===== src/rtl/lsu_ctrl.sv =====
// Load/store bus controller: accepts EX-stage requests, runs the req/gnt/rvalid
// handshake, and hands the raw load word plus its size/offset to select_rd.

package selectPkg;
    typedef enum logic [2:0] {
        SB  = 3'd0,
        SH  = 3'd1,
        SW  = 3'd2,
        SBU = 3'd3,
        SHU = 3'd4
    } sel_type;
endpackage

module lsu_ctrl #(
    parameter int REG_LEN  = 32,
    parameter int ADDR_LEN = 32,
    parameter int TIMEOUT  = 16
) (
    input  logic                    clk,
    input  logic                    rst_n,
    input  logic                    ld_req_i,
    input  logic                    st_req_i,
    input  selectPkg::sel_type      sel_type_i,
    input  logic [ADDR_LEN-1:0]     addr_i,
    input  logic [REG_LEN-1:0]      wdata_i,
    output logic                    busy_o,
    output logic                    misalign_o,
    output logic                    bus_err_o,
    output logic                    bus_req_o,
    output logic                    bus_we_o,
    output logic [ADDR_LEN-1:0]     bus_addr_o,
    output logic [REG_LEN/8-1:0]    bus_be_o,
    output logic [REG_LEN-1:0]      bus_wdata_o,
    input  logic                    bus_gnt_i,
    input  logic                    bus_rvalid_i,
    input  logic [REG_LEN-1:0]      bus_rdata_i,
    output logic [REG_LEN-1:0]      rdata_o,
    output logic                    rdata_valid_o,
    output selectPkg::sel_type      sel_type_old_o,
    output logic [1:0]              sel_addr_old_o
);
    import selectPkg::*;

    localparam int BE_LEN = REG_LEN / 8;
    localparam int CNT_W  = $clog2(TIMEOUT + 1);

    typedef enum logic [1:0] {IDLE, REQ, WAIT_R} state_e;

    state_e               state_q;
    logic                 bus_req_q, bus_we_q;
    logic [ADDR_LEN-1:0]  bus_addr_q;
    logic [BE_LEN-1:0]    bus_be_q;
    logic [REG_LEN-1:0]   bus_wdata_q;
    logic [REG_LEN-1:0]   rdata_q;
    logic                 rdata_valid_q, misalign_q, bus_err_q;
    sel_type              sel_type_old_q;
    logic [1:0]           sel_addr_old_q;
    logic [CNT_W-1:0]     cnt_q;

    logic                 req_d, misaligned_d, accept_d;
    logic [BE_LEN-1:0]    be_d;
    logic [REG_LEN-1:0]   wdata_d;
    logic [CNT_W-1:0]     cnt_d;

    always_comb begin
        req_d        = ld_req_i | st_req_i;
        misaligned_d = 1'b0;
        be_d         = '0;
        wdata_d      = '0;
        case (sel_type_i)
            SB, SBU: begin
                be_d    = BE_LEN'(1) << addr_i[1:0];
                wdata_d = {BE_LEN{wdata_i[7:0]}};
            end
            SH, SHU: begin
                misaligned_d = addr_i[0];
                be_d         = addr_i[1] ? 4'b1100 : 4'b0011;
                wdata_d      = {(REG_LEN/16){wdata_i[15:0]}};
            end
            SW: begin
                misaligned_d = (addr_i[1:0] != 2'b00);
                be_d         = '1;
                wdata_d      = wdata_i;
            end
            default: ;
        endcase
        // Store wins when both requests are high; loads drive no write data.
        if (!st_req_i) wdata_d = '0;
        accept_d = (state_q == IDLE) && req_d && !misaligned_d;
        busy_o   = (state_q != IDLE) || accept_d;
        cnt_d    = cnt_q + 1'b1;
    end

    always_ff @(posedge clk or negedge rst_n) begin
        if (!rst_n) begin
            state_q        <= IDLE;
            bus_req_q      <= 1'b0;
            bus_we_q       <= 1'b0;
            bus_addr_q     <= '0;
            bus_be_q       <= '0;
            bus_wdata_q    <= '0;
            rdata_q        <= '0;
            rdata_valid_q  <= 1'b0;
            misalign_q     <= 1'b0;
            bus_err_q      <= 1'b0;
            sel_type_old_q <= SW;
            sel_addr_old_q <= 2'b00;
            cnt_q          <= '0;
        end else begin
            misalign_q    <= 1'b0;
            bus_err_q     <= 1'b0;
            rdata_valid_q <= 1'b0;
            case (state_q)
                IDLE: begin
                    if (accept_d) begin
                        bus_req_q      <= 1'b1;
                        bus_we_q       <= st_req_i;
                        bus_addr_q     <= {addr_i[ADDR_LEN-1:2], 2'b00};
                        bus_be_q       <= be_d;
                        bus_wdata_q    <= wdata_d;
                        sel_type_old_q <= sel_type_i;
                        sel_addr_old_q <= addr_i[1:0];
                        state_q        <= REQ;
                    end else if (req_d) begin
                        misalign_q <= 1'b1;
                    end
                end
                REQ: begin
                    if (bus_gnt_i) begin
                        bus_req_q <= 1'b0;
                        cnt_q     <= '0;
                        state_q   <= bus_we_q ? IDLE : WAIT_R;
                    end
                end
                WAIT_R: begin
                    if (bus_rvalid_i) begin
                        rdata_q       <= bus_rdata_i;
                        rdata_valid_q <= 1'b1;
                        state_q       <= IDLE;
                    end else if (cnt_d == CNT_W'(TIMEOUT)) begin
                        bus_err_q <= 1'b1;
                        state_q   <= IDLE;
                    end else begin
                        cnt_q <= cnt_d;
                    end
                end
                default: state_q <= IDLE;
            endcase
        end
    end

    assign bus_req_o      = bus_req_q;
    assign bus_we_o       = bus_we_q;
    assign bus_addr_o     = bus_addr_q;
    assign bus_be_o       = bus_be_q;
    assign bus_wdata_o    = bus_wdata_q;
    assign rdata_o        = rdata_q;
    assign rdata_valid_o  = rdata_valid_q;
    assign misalign_o     = misalign_q;
    assign bus_err_o      = bus_err_q;
    assign sel_type_old_o = sel_type_old_q;
    assign sel_addr_old_o = sel_addr_old_q;

endmodule

===== config.mk =====
export PLATFORM = ihp-sg13g2
export DESIGN_NAME = lsu_ctrl
export DESIGN_NICKNAME = d
export VERILOG_FILES = /design/src/rtl/lsu_ctrl.sv
export SDC_FILE = /design/constraint.sdc
export NUM_CORES = 1
export LEC_CHECK = 0
export BUFFER_PORTS_ARGS = -buffer_cell sg13g2_buf_2
export CORE_MARGIN = 25
export CORE_UTILIZATION = 51
export CTS_CLUSTER_SIZE = 7
export DETAILED_ROUTE_END_ITERATION = 16
export PLACE_DENSITY = 0.86
export SLEW_MARGIN = 20
export SYNTH_ARGS = -nofsm -noshare
export SYNTH_HDL_FRONTEND = slang
export SYNTH_SLANG_ARGS = --single-unit

===== constraint.sdc =====
create_clock -name clk -period 1.25 [get_ports clk]
set_clock_uncertainty 0.1 [all_clocks]
set_input_delay 0.25 -clock clk [delete_from_list [all_inputs] [get_ports clk]]
set_output_delay 0.25 -clock clk [all_outputs]
set_load 0.01 [all_outputs]

==> impl_metrics.json, run 1 <==
{
  "die_w_um": 188,
  "synth_compound_area_share_pct": 9.32,
  "drv_slew": 0,
  "vias_per_cell": 5.93,
  "num_rows": 36,
  "start_util_pct": 52.1,
  "synthMuxAreaShare_pct": 15.4,
  "placed_area_um2": 12100,
  "tightestPinTransition_ns": 0.349,
  "fin_crit_sh_pct": 116,
  "area_growth_syn_to_layout_pct": 48.3,
  "p_per_area_nw_per_um2": 1090,
  "taps": 0,
  "gp_congestion": 0.622,
  "coreArea_um2": 18700,
  "min_from": "wdata_i[23]",
  "cpLargestDelayFamily": "simple AND/OR/NAND/NOR gates",
  "fmax_ghz": 0.689,
  "utilization_pct": 77.3,
  "critPathBufInv": 1,
  "pwr-share-seq_pct": 50.1,
  "clk_path_buf_depth": 3,
  "fp.dieArea_um2": 35500,
  "setup-tns-final_ns": -0.201,
  "pwr-share-clk_pct": 20.2,
  "netlist_area_um2": 9770,
  "die_h_um": 188,
  "io_pins": 216,
  "worstSetupPathType": "register to primary output",
  "gr-usage-all-layers_pct": 11.1,
  "cp_cell_sequence": "nor2_2 > o21ai_1 > or3_2 > nand2_2 > buf_8",
  "synth_cells": 464,
  "setup_ws_ns": -0.201,
  "route.detailed.drc": 0,
  "cp-start-kind": "register",
  "path_max_fanout": 2,
  "synth_simple_gate_area_share_pct": 10.7,
  "clkTransAtPathRegs_ns": 0.04,
  "ys_types": 31,
  "relSlewSlack_pct": 86.1,
  "ys_ff_latch": 115,
  "critPathLaunch": "state_q[0]",
  "avgSynthCellArea_um2": 21.1,
  "drtIter0Drc": 318,
  "synth_comb_area_leader": "multiplexers",
  "drt-total-wl_um": 30200,
  "firstDrtPassIters": 4,
  "grt_overflow": 0,
  "cap_violations": 0,
  "r2r_cells": 9,
  "power_switching_mw": 4.12,
  "hold_path.class": "primary input to register",
  "comb_power_share_pct": 29.7,
  "regArea_um2": 5640,
  "swShare_pct": 26.1,
  "antennaDiodeCount": 0,
  "setup_violations": 1,
  "synth_xor_area_share_pct": 0.149,
  "hold_viol": 0,
  "dp_hpwl_um": 20800,
  "grt_max_degree": 17,
  "rsz0062_at_grt": "true",
  "layout-drive-gt1-share_pct": 35.7,
  "port_buffers": 213,
  "antenna_found_initial": 0,
  "clkLatencyLatePin_ns": 0.42,
  "outcome": "complete, but fails checks",
  "antenna_left": 0,
  "hold_depth": 5,
  "root_buffer": "buf_4",
  "violations": "max-fanout violations, negative setup slack",
  "arrival_ns": 1.10,
  "grt_pass1_wl_um": 43900,
  "ctsHtreeMaxLevel": 5,
  "yosysSeqAreaShare_pct": 57.7,
  "num_vias": 5233,
  "cts_buffers": 49,
  "crit_slowest_cell": "dfrbpq_2",
  "fillers": 654,
  "cts_tree": "done",
  "cp.depth": 5,
  "rr_startpoint": "state_q[0]",
  "endpoint_kind": "primary output",
  "cpPeakStageDelay_ns": 0.19,
  "min_period_ns": 1.45,
  "multiInputGateArea_um2": 3490,
  "reg2reg_slack_ns": 0.03,
  "nets": 977,
  "cts_sinks": 115,
  "p_leak_nw": 423,
  "drv_fanout": 1,
  "fin_cells": 883,
  "place_inst": 736,
  "vdd_drop_max_mv": 16.8,
  "grt_pass1_vias": 5429,
  "stdcell_area_um2": 14500,
  "p_int_mw": 11.7,
  "required_ns": 0.90,
  "wl_per_cell_um": 34.3,
  "ys.warnings.count": 1
}
cells in the mapped netlist:
| cell type | n | area share [%] |
|---|---|---|
| a21o_1 | 5 | 0.65 |
| a21oi_1 | 15 | 1.4 |
| a21oi_2 | 1 | 0.15 |
| a221oi_1 | 8 | 1.2 |
| a22oi_1 | 10 | 1.1 |
| and2_1 | 3 | 0.28 |
| buf_1 | 6 | 0.45 |
| buf_16 | 1 | 0.46 |
| buf_2 | 12 | 1.1 |
| buf_4 | 4 | 0.59 |
| buf_8 | 15 | 3.6 |
| dfrbpq_1 | 115 | 58 |
| inv_1 | 7 | 0.39 |
| inv_2 | 1 | 0.074 |
| mux2_1 | 83 | 15 |
| nand2_1 | 65 | 4.8 |
| nand2b_1 | 5 | 0.46 |
| nand3_1 | 10 | 0.93 |
| nand4_1 | 1 | 0.11 |
| nor2_1 | 14 | 1.0 |
| nor2_2 | 1 | 0.11 |
| nor2b_1 | 11 | 1.0 |
| nor3_1 | 12 | 1.1 |
| nor3_2 | 1 | 0.17 |
| nor4_2 | 1 | 0.22 |
| o21ai_1 | 52 | 4.8 |
| or2_1 | 1 | 0.093 |
| or3_1 | 1 | 0.13 |
| or4_1 | 1 | 0.15 |
| tielo | 1 | 0.074 |
| xor2_1 | 1 | 0.15 |
final cells by class:
type                    count  area share [%]
clock buffers              49            5.91
clock inverters            13           0.489
inverters                   8           0.313
multi-input cells         302            24.1
flip-flops and latches    115            38.9
tie cells                   2           0.100
repair buffers            394            30.2
what timing repair did:
action	CTS	global route
endpoints found under the hold margin	81	1
pin swaps	3	7
endpoints found under the setup margin	1	74
setup buffers	2	2
hold buffers	80	1
gates resized for setup	2	17
path summary, 6_finish.rpt:
check,end
min in group asynchronous,bus_we_o
worst max register to register,bus_wdata_o[25]
worst max-delay path,busy_o
worst min-delay path,bus_wdata_o[23]
max in group asynchronous,rdata_o[13]
worst min register to register,bus_wdata_o[16]
registers in the layout (all words and copies together), names as in the netlist:
signal and count:
bus_wdata_o 32, rdata_o 32, bus_addr_o 30, cnt_q 5, bus_be_o 4, sel_type_old_o 3
sel_addr_old_o 2, state_q 2, bus_err_o 1, bus_req_o 1, bus_we_o 1, misalign_o 1
rdata_valid_o 1
cell families after synthesis:
kind of cell / after synthesis
and+or+nand+nor: 127
muxes: 83
DFF: 115
AOI/OAI and AO/OA: 91
buffers and inverters: 46
other: 1
xor gates and xnor gates: 1
through the flow:
step                      worst slack, ns  hold slack (ns)  total power [mW]
after global placement            -0.0376            0.175              11.9
after CTS                          -0.217          0.00520              15.5
after global routing               -0.288          0.00764              16.4
after detailed placement           -0.224            0.176              12.1
after floorplan                    0.0120            0.183              9.99
final                              -0.201           0.0185              15.8
cell usage in the layout, fill, tap and decap left out, types with 2 or more instances in the layout:
cell type,n
nor2b_1,10
a21oi_1,14
dfrbpq_1,113
dlygate4sd3_1,81
buf_2,229
mux2_1,83
inv_1,20
and2_1,3
a21oi_2,2
o21ai_1,52
nor2_1,14
buf_8,32
nor3_1,12
dfrbpq_2,2
nand2_1,63
nand2b_1,5
buf_4,41
buf_1,59
tielo,2
a221oi_1,8
a22oi_1,10
nand2_2,2
a21o_1,5
nand3_1,10
per-layer routing:
metal	track usage, %	wire length (um)
Metal3	18.1	13800
Metal2	27.4	15600
Metal5	0	15
Metal4	0.0247	819
worst reg2reg max path: cells and delay by family, from the launching register on:
family          cells  stage delay (ns)
simple gates        3             0.32
flops               1             0.19
compound gates      2             0.14
buf+inv             4             0.35
power by group through the flow:
stage	combinational (mW)	clock, mW	sequential (mW)
final	4.69	3.19	7.92
after detailed placement	4.25	0	7.88
after floorplan	1.93	0	8.05
after global placement	4.11	0	7.82
after global routing	5.03	3.39	8.02
after CTS	4.49	3.12	7.85
(Power assumes the default switching activity.)
==> inputs of run 2 (changes only) <==
==> constraint.sdc (replaced) <==
create_clock -name clk -period 1.25 [get_ports clk]
set_clock_uncertainty 0.1 [all_clocks]
set_input_delay 0.0625 -clock clk [delete_from_list [all_inputs] [get_ports clk]]
set_output_delay 0.0625 -clock clk [all_outputs]
set_load 0.01 [all_outputs]
==> impl_metrics.json, run 2 (same netlist as run 1, synthesis figures left out) <==
{
  "drtIter0Drc": 386,
  "vdd_drop_max_mv": 12.1,
  "cp-start-kind": "register",
  "tightestPinTransition_ns": 0.239,
  "nets": 997,
  "dp_hpwl_um": 20500,
  "grt_overflow": 0,
  "antenna_left": 0,
  "cap_violations": 0,
  "num_vias": 5485,
  "r2r_end": "bus_addr_o[30]",
  "setup_violations": 1,
  "coreArea_um2": 18700,
  "route.detailed.drc": 0,
  "vias_per_cell": 6.07,
  "drv_slew": 0,
  "clkTransAtPathRegs_ns": 0.04,
  "placed_area_um2": 11700,
  "layout-drive-gt1-share_pct": 33.4,
  "cts_sinks": 115,
  "fin_crit_sh_pct": 105,
  "rr_startpoint": "state_q[1]",
  "arrival_ns": 1.15,
  "setup-tns-final_ns": -0.0606,
  "hold_path.class": "primary input to register",
  "stdcell_area_um2": 14900,
  "grt_pass1_vias": 5628,
  "setup_ws_ns": -0.0606,
  "antenna_found_initial": 0,
  "num_rows": 36,
  "min_from": "sel_type_i[0]",
  "reg2reg_slack_ns": 0.01,
  "taps": 0,
  "grt_max_degree": 17,
  "die_h_um": 188,
  "rsz0062_at_grt": "true",
  "gr-usage-all-layers_pct": 11.9,
  "gp_congestion": 0.621,
  "p_per_area_nw_per_um2": 1060,
  "r2r_cells": 8,
  "outcome": "complete, but fails checks",
  "area_growth_syn_to_layout_pct": 52.3,
  "fp.dieArea_um2": 35500,
  "grt_pass1_wl_um": 46700,
  "hold_depth": 4,
  "min_period_ns": 1.31,
  "ctsHtreeMaxLevel": 5,
  "endpoint_kind": "primary output",
  "relSlewSlack_pct": 90.5,
  "cp_cell_sequence": "nor2_2 > o21ai_1 > or3_1 > buf_8 > nand2_2 > buf_8",
  "violations": "max-fanout violations, negative setup slack",
  "mostFrequentLayoutCells": "buf_2 (228), dlygate4sd3_1 (119), dfrbpq_1 (113), mux2_1 (83), nand2_1 (63)",
  "worstSetupPathType": "register to primary output",
  "fmax_ghz": 0.763,
  "io_pins": 216,
  "wl_per_cell_um": 35.9,
  "required_ns": 1.09,
  "root_buffer": "buf_4",
  "path_max_fanout": 4,
  "die_w_um": 188,
  "drv_fanout": 1,
  "cts_tree": "done",
  "cpMostUsedCell": "buf_8",
  "antennaDiodeCount": 0,
  "clk_path_buf_depth": 3,
  "port_buffers": 213,
  "clkLatencyLatePin_ns": 0.43,
  "crit_slowest_cell": "dfrbpq_2",
  "min_to": "sel_type_old_o[0]",
  "firstDrtPassIters": 5,
  "cpPeakStageDelay_ns": 0.20,
  "hold_viol": 0,
  "cts_buffers": 49,
  "start_util_pct": 52.1,
  "drt-total-wl_um": 32400,
  "p_leak_nw": 403,
  "layout_commonest_cell": "buf_2"
}
-- run 2: cell types whose count changed in the layout (fill, tap and decap cells not counted) --
| cell | delta |
|---|---|
| a21oi_1 | +1 |
| a21oi_2 | -1 |
| buf_1 | -8 |
| buf_16 | +2 |
| buf_2 | -1 |
| buf_4 | -2 |
| buf_8 | -9 |
| dlygate4sd3_1 | +38 |
| nor2b_1 | +1 |
| nor2b_2 | -1 |
| or3_1 | +1 |
| or3_2 | -1 |
-- run 2: critical path, delay by kind of cell, from the launching register on --
kind / cells / cell delay [ns]
buf+inv: 2 / 0.16
flops: 1 / 0.20
simple gates: 3 / 0.29
compound gates: 1 / 0.07
-- run 2: layout make-up --
cell class / count / area (um^2)
inverter: 8 / 45.4
timing repair buffer: 414 / 4770
sequential: 115 / 5640
multi-input combinational: 302 / 3480
fill: 659 / 3870
clock buffer: 49 / 856
clock inverter: 13 / 70.8
tie: 2 / 14.5
-- run 2: where the power goes --
group / internal, mW / total (mW) / switching (mW)
Sequential: 7.24 / 7.94 / 0.693
Clock: 1.93 / 3.17 / 1.24
Combinational: 2.53 / 4.72 / 2.19
-- run 2: repair_timing --
item,CTS,global route
hold endpoints to repair,125,3
resized for setup,6,20
gates cloned,0,0
hold buffers,119,1
pin swaps,3,2
setup buffers,4,8
endpoints found under the setup margin,1,90
-- run 2: metrics by stage --
step	power (mW)	hold WS (ns)	instances	setup WS, ns	utilization, %
after floorplan	9.98	0.0435	465	0.154	-
after global placement	11.7	0.130	710	0.0424	62.6
after detailed placement	11.8	0.134	710	0.000285	62.6
after CTS	15.3	0.000279	895	-0.0532	78.2
after global routing	16.5	0.0130	903	-0.123	79.3
final	15.8	0.0209	903	-0.0606	79.3
-- run 2: per-layer routing --
layer   vias to the layer above  GRT usage (%)  wire length [um]
Metal4                        0          0.679              1570
Metal1                     2576              -                 -
Metal2                     2680           29.5             16400
Metal5                        -              0                 0
Metal3                      229           18.6             14500
-- run 2: worst max path at each step --
stage,start,to,slack [ns],cells past startpoint
floorplan,state_q[1],sel_addr_old_o[0],0.15,7
global placement,state_q[0],rdata_o[18],0.04,5
detailed placement,state_q[1],bus_addr_o[12],0.0003,6
global route,state_q[1],busy_o,-0.12,6
finish,state_q[1],busy_o,-0.06,6
CTS,state_q[0],busy_o,-0.05,6
==> inputs of run 3 (changes only) <==
CORE_UTILIZATION = 28   (was 51)
PLACE_DENSITY = 0.53   (was 0.86)
==> impl_metrics.json, run 3 (same netlist as run 1, synthesis figures left out) <==
{
  "vdd_drop_max_mv": 17.3,
  "taps": 0,
  "routed.top_layer": "Metal4",
  "violations": "max-fanout violations",
  "gp_congestion": 0.591,
  "r2r_end": "rdata_o[6]",
  "grt_pass1_wl_um": 43500,
  "reg2reg_slack_ns": 0.07,
  "cap_violations": 0,
  "rr_startpoint": "state_q[1]",
  "root_buffer": "buf_8",
  "drv_fanout": 1,
  "utilization_pct": 45.0,
  "cts_sinks": 115,
  "nets": 1003,
  "holdWs_ns": 0.0303,
  "hold_path.class": "primary input to asynchronous set/reset pin",
  "clkTransAtPathRegs_ns": 0.03,
  "cpPeakStageDelay_ns": 0.43,
  "tightestPinTransition_ns": 0.407,
  "die_h_um": 237,
  "wl_per_cell_um": 33.7,
  "worstSetupPathType": "primary input to register",
  "cts_buffers": 49,
  "ctsHtreeMaxLevel": 5,
  "drtIter0Drc": 255,
  "rsz0062_at_grt": "true",
  "p_leak_nw": 1350,
  "endpoint_kind": "register",
  "place_inst": 725,
  "grt_overflow": 0,
  "route.detailed.drc": 0,
  "mostFrequentLayoutCells": "buf_2 (232), dfrbpq_1 (114), dlygate4sd3_1 (113), mux2_1 (83), nand2_1 (64)",
  "io_pins": 216,
  "drt-total-wl_um": 30600,
  "fp.dieArea_um2": 56100,
  "antennaDiodeCount": 0,
  "setup-tns-final_ns": 0,
  "wl_metal4_um": 408,
  "layout-drive-gt1-share_pct": 33.9,
  "min_period_ns": 1.23,
  "grt_max_degree": 17,
  "start_util_pct": 28.3,
  "crit_slowest_cell": "dlygate4sd3_1",
  "firstDrtPassIters": 4,
  "fillers": 1934,
  "gr-usage-all-layers_pct": 7.09,
  "hold_viol": 0,
  "wirelength_metal2_um": 15500,
  "arrival_ns": 1.38,
  "fin_crit_sh_pct": 98.7,
  "fin_cells": 909,
  "num_vias": 5009,
  "path_max_fanout": 5,
  "wl_metal3_um": 14700,
  "relSlewSlack_pct": 83.8,
  "cts_tree": "done",
  "r2r_cells": 6,
  "grt_pass1_vias": 5410,
  "p_per_area_nw_per_um2": 1140,
  "area_growth_syn_to_layout_pct": 59.0,
  "cp-start-kind": "primary input",
  "cpMostUsedCell": "dlygate4sd3_1",
  "setup_violations": 0,
  "port_buffers": 213,
  "clkLatencyLatePin_ns": 0.37,
  "coreArea_um2": 34500,
  "cp_cell_sequence": "dlygate4sd3_1 > buf_2 > nor2b_1 > a21oi_1 > nor3_1 > a221oi_1 > dlygate4sd3_1 > o21ai_1",
  "fmax_ghz": 0.811,
  "antenna_found_initial": 0,
  "dp_hpwl_um": 22300,
  "num_rows": 49,
  "outcome": "complete, but fails checks",
  "clk_path_buf_depth": 3,
  "required_ns": 1.40,
  "die_w_um": 237,
  "layout_commonest_cell": "buf_2",
  "antenna_left": 0,
  "vias_per_cell": 5.51,
  "drv_slew": 0
}
-- run 3: layout make-up --
cell class	count	area (um^2)	share of cell area (%)
sequential	115	5640	36.3
timing repair buffer	420	4790	30.8
multi-input combinational	302	3480	22.4
clock buffer	49	1500	9.68
clock inverter	13	70.8	0.455
inverter	8	45.4	0.292
tie	2	14.5	0.0934
-- run 3: worst max path at each step --
stage | start | end | slack (ns) | cells past startpoint
after floorplan | state_q[1] | sel_addr_old_o[0] | 0.15 | 7
after global placement | state_q[1] | bus_addr_o[18] | -0.02 | 5
after detailed placement | rst_n | bus_addr_o[5] | -0.13 | 5
after CTS | state_q[0] | busy_o | -0.02 | 6
after global routing | state_q[0] | busy_o | -0.05 | 6
final | wdata_i[1] | bus_wdata_o[25] | 0.02 | 8
-- run 3: metrics by stage --
step | power, mW | cell area, um^2 | worst slack, ns
global route | 18.5 | 15500 | -0.0491
finish | 17.7 | 15500 | 0.0164
global placement | 11.9 | 11900 | -0.0192
floorplan | 9.98 | 9780 | 0.154
detailed placement | 12.0 | 12000 | -0.128
CTS | 17.8 | 15500 | -0.0242
-- run 3: routing by layer --
| metal | GRT usage (%) | vias up |
|---|---|---|
| Metal2 | 16.7 | 2349 |
| Metal1 | - | 2597 |
| Metal4 | 0.133 | 0 |
| Metal5 | 0 | - |
| Metal3 | 12.0 | 63 |
-- run 3: where the power goes --
group	switching (mW)	total, mW	internal, mW
clock	1.52	5.34	3.82
sequential	0.567	7.82	7.26
combinational	2.09	4.57	2.48
-- run 3: worst max-delay path: cells and delay by family --
kind / cells / cell delay (ns)
compound gates: 3 / 0.18
buf+inv: 3 / 0.92
simple gates: 2 / 0.22
-- run 3: timing repair --
item,in CTS,in global routing
endpoints found under the setup margin,23,37
endpoints found under the hold margin,113,0
setup buffers,3,4
cloned,0,0
resized for setup,4,12
hold buffers,115,0
pin swaps,3,5
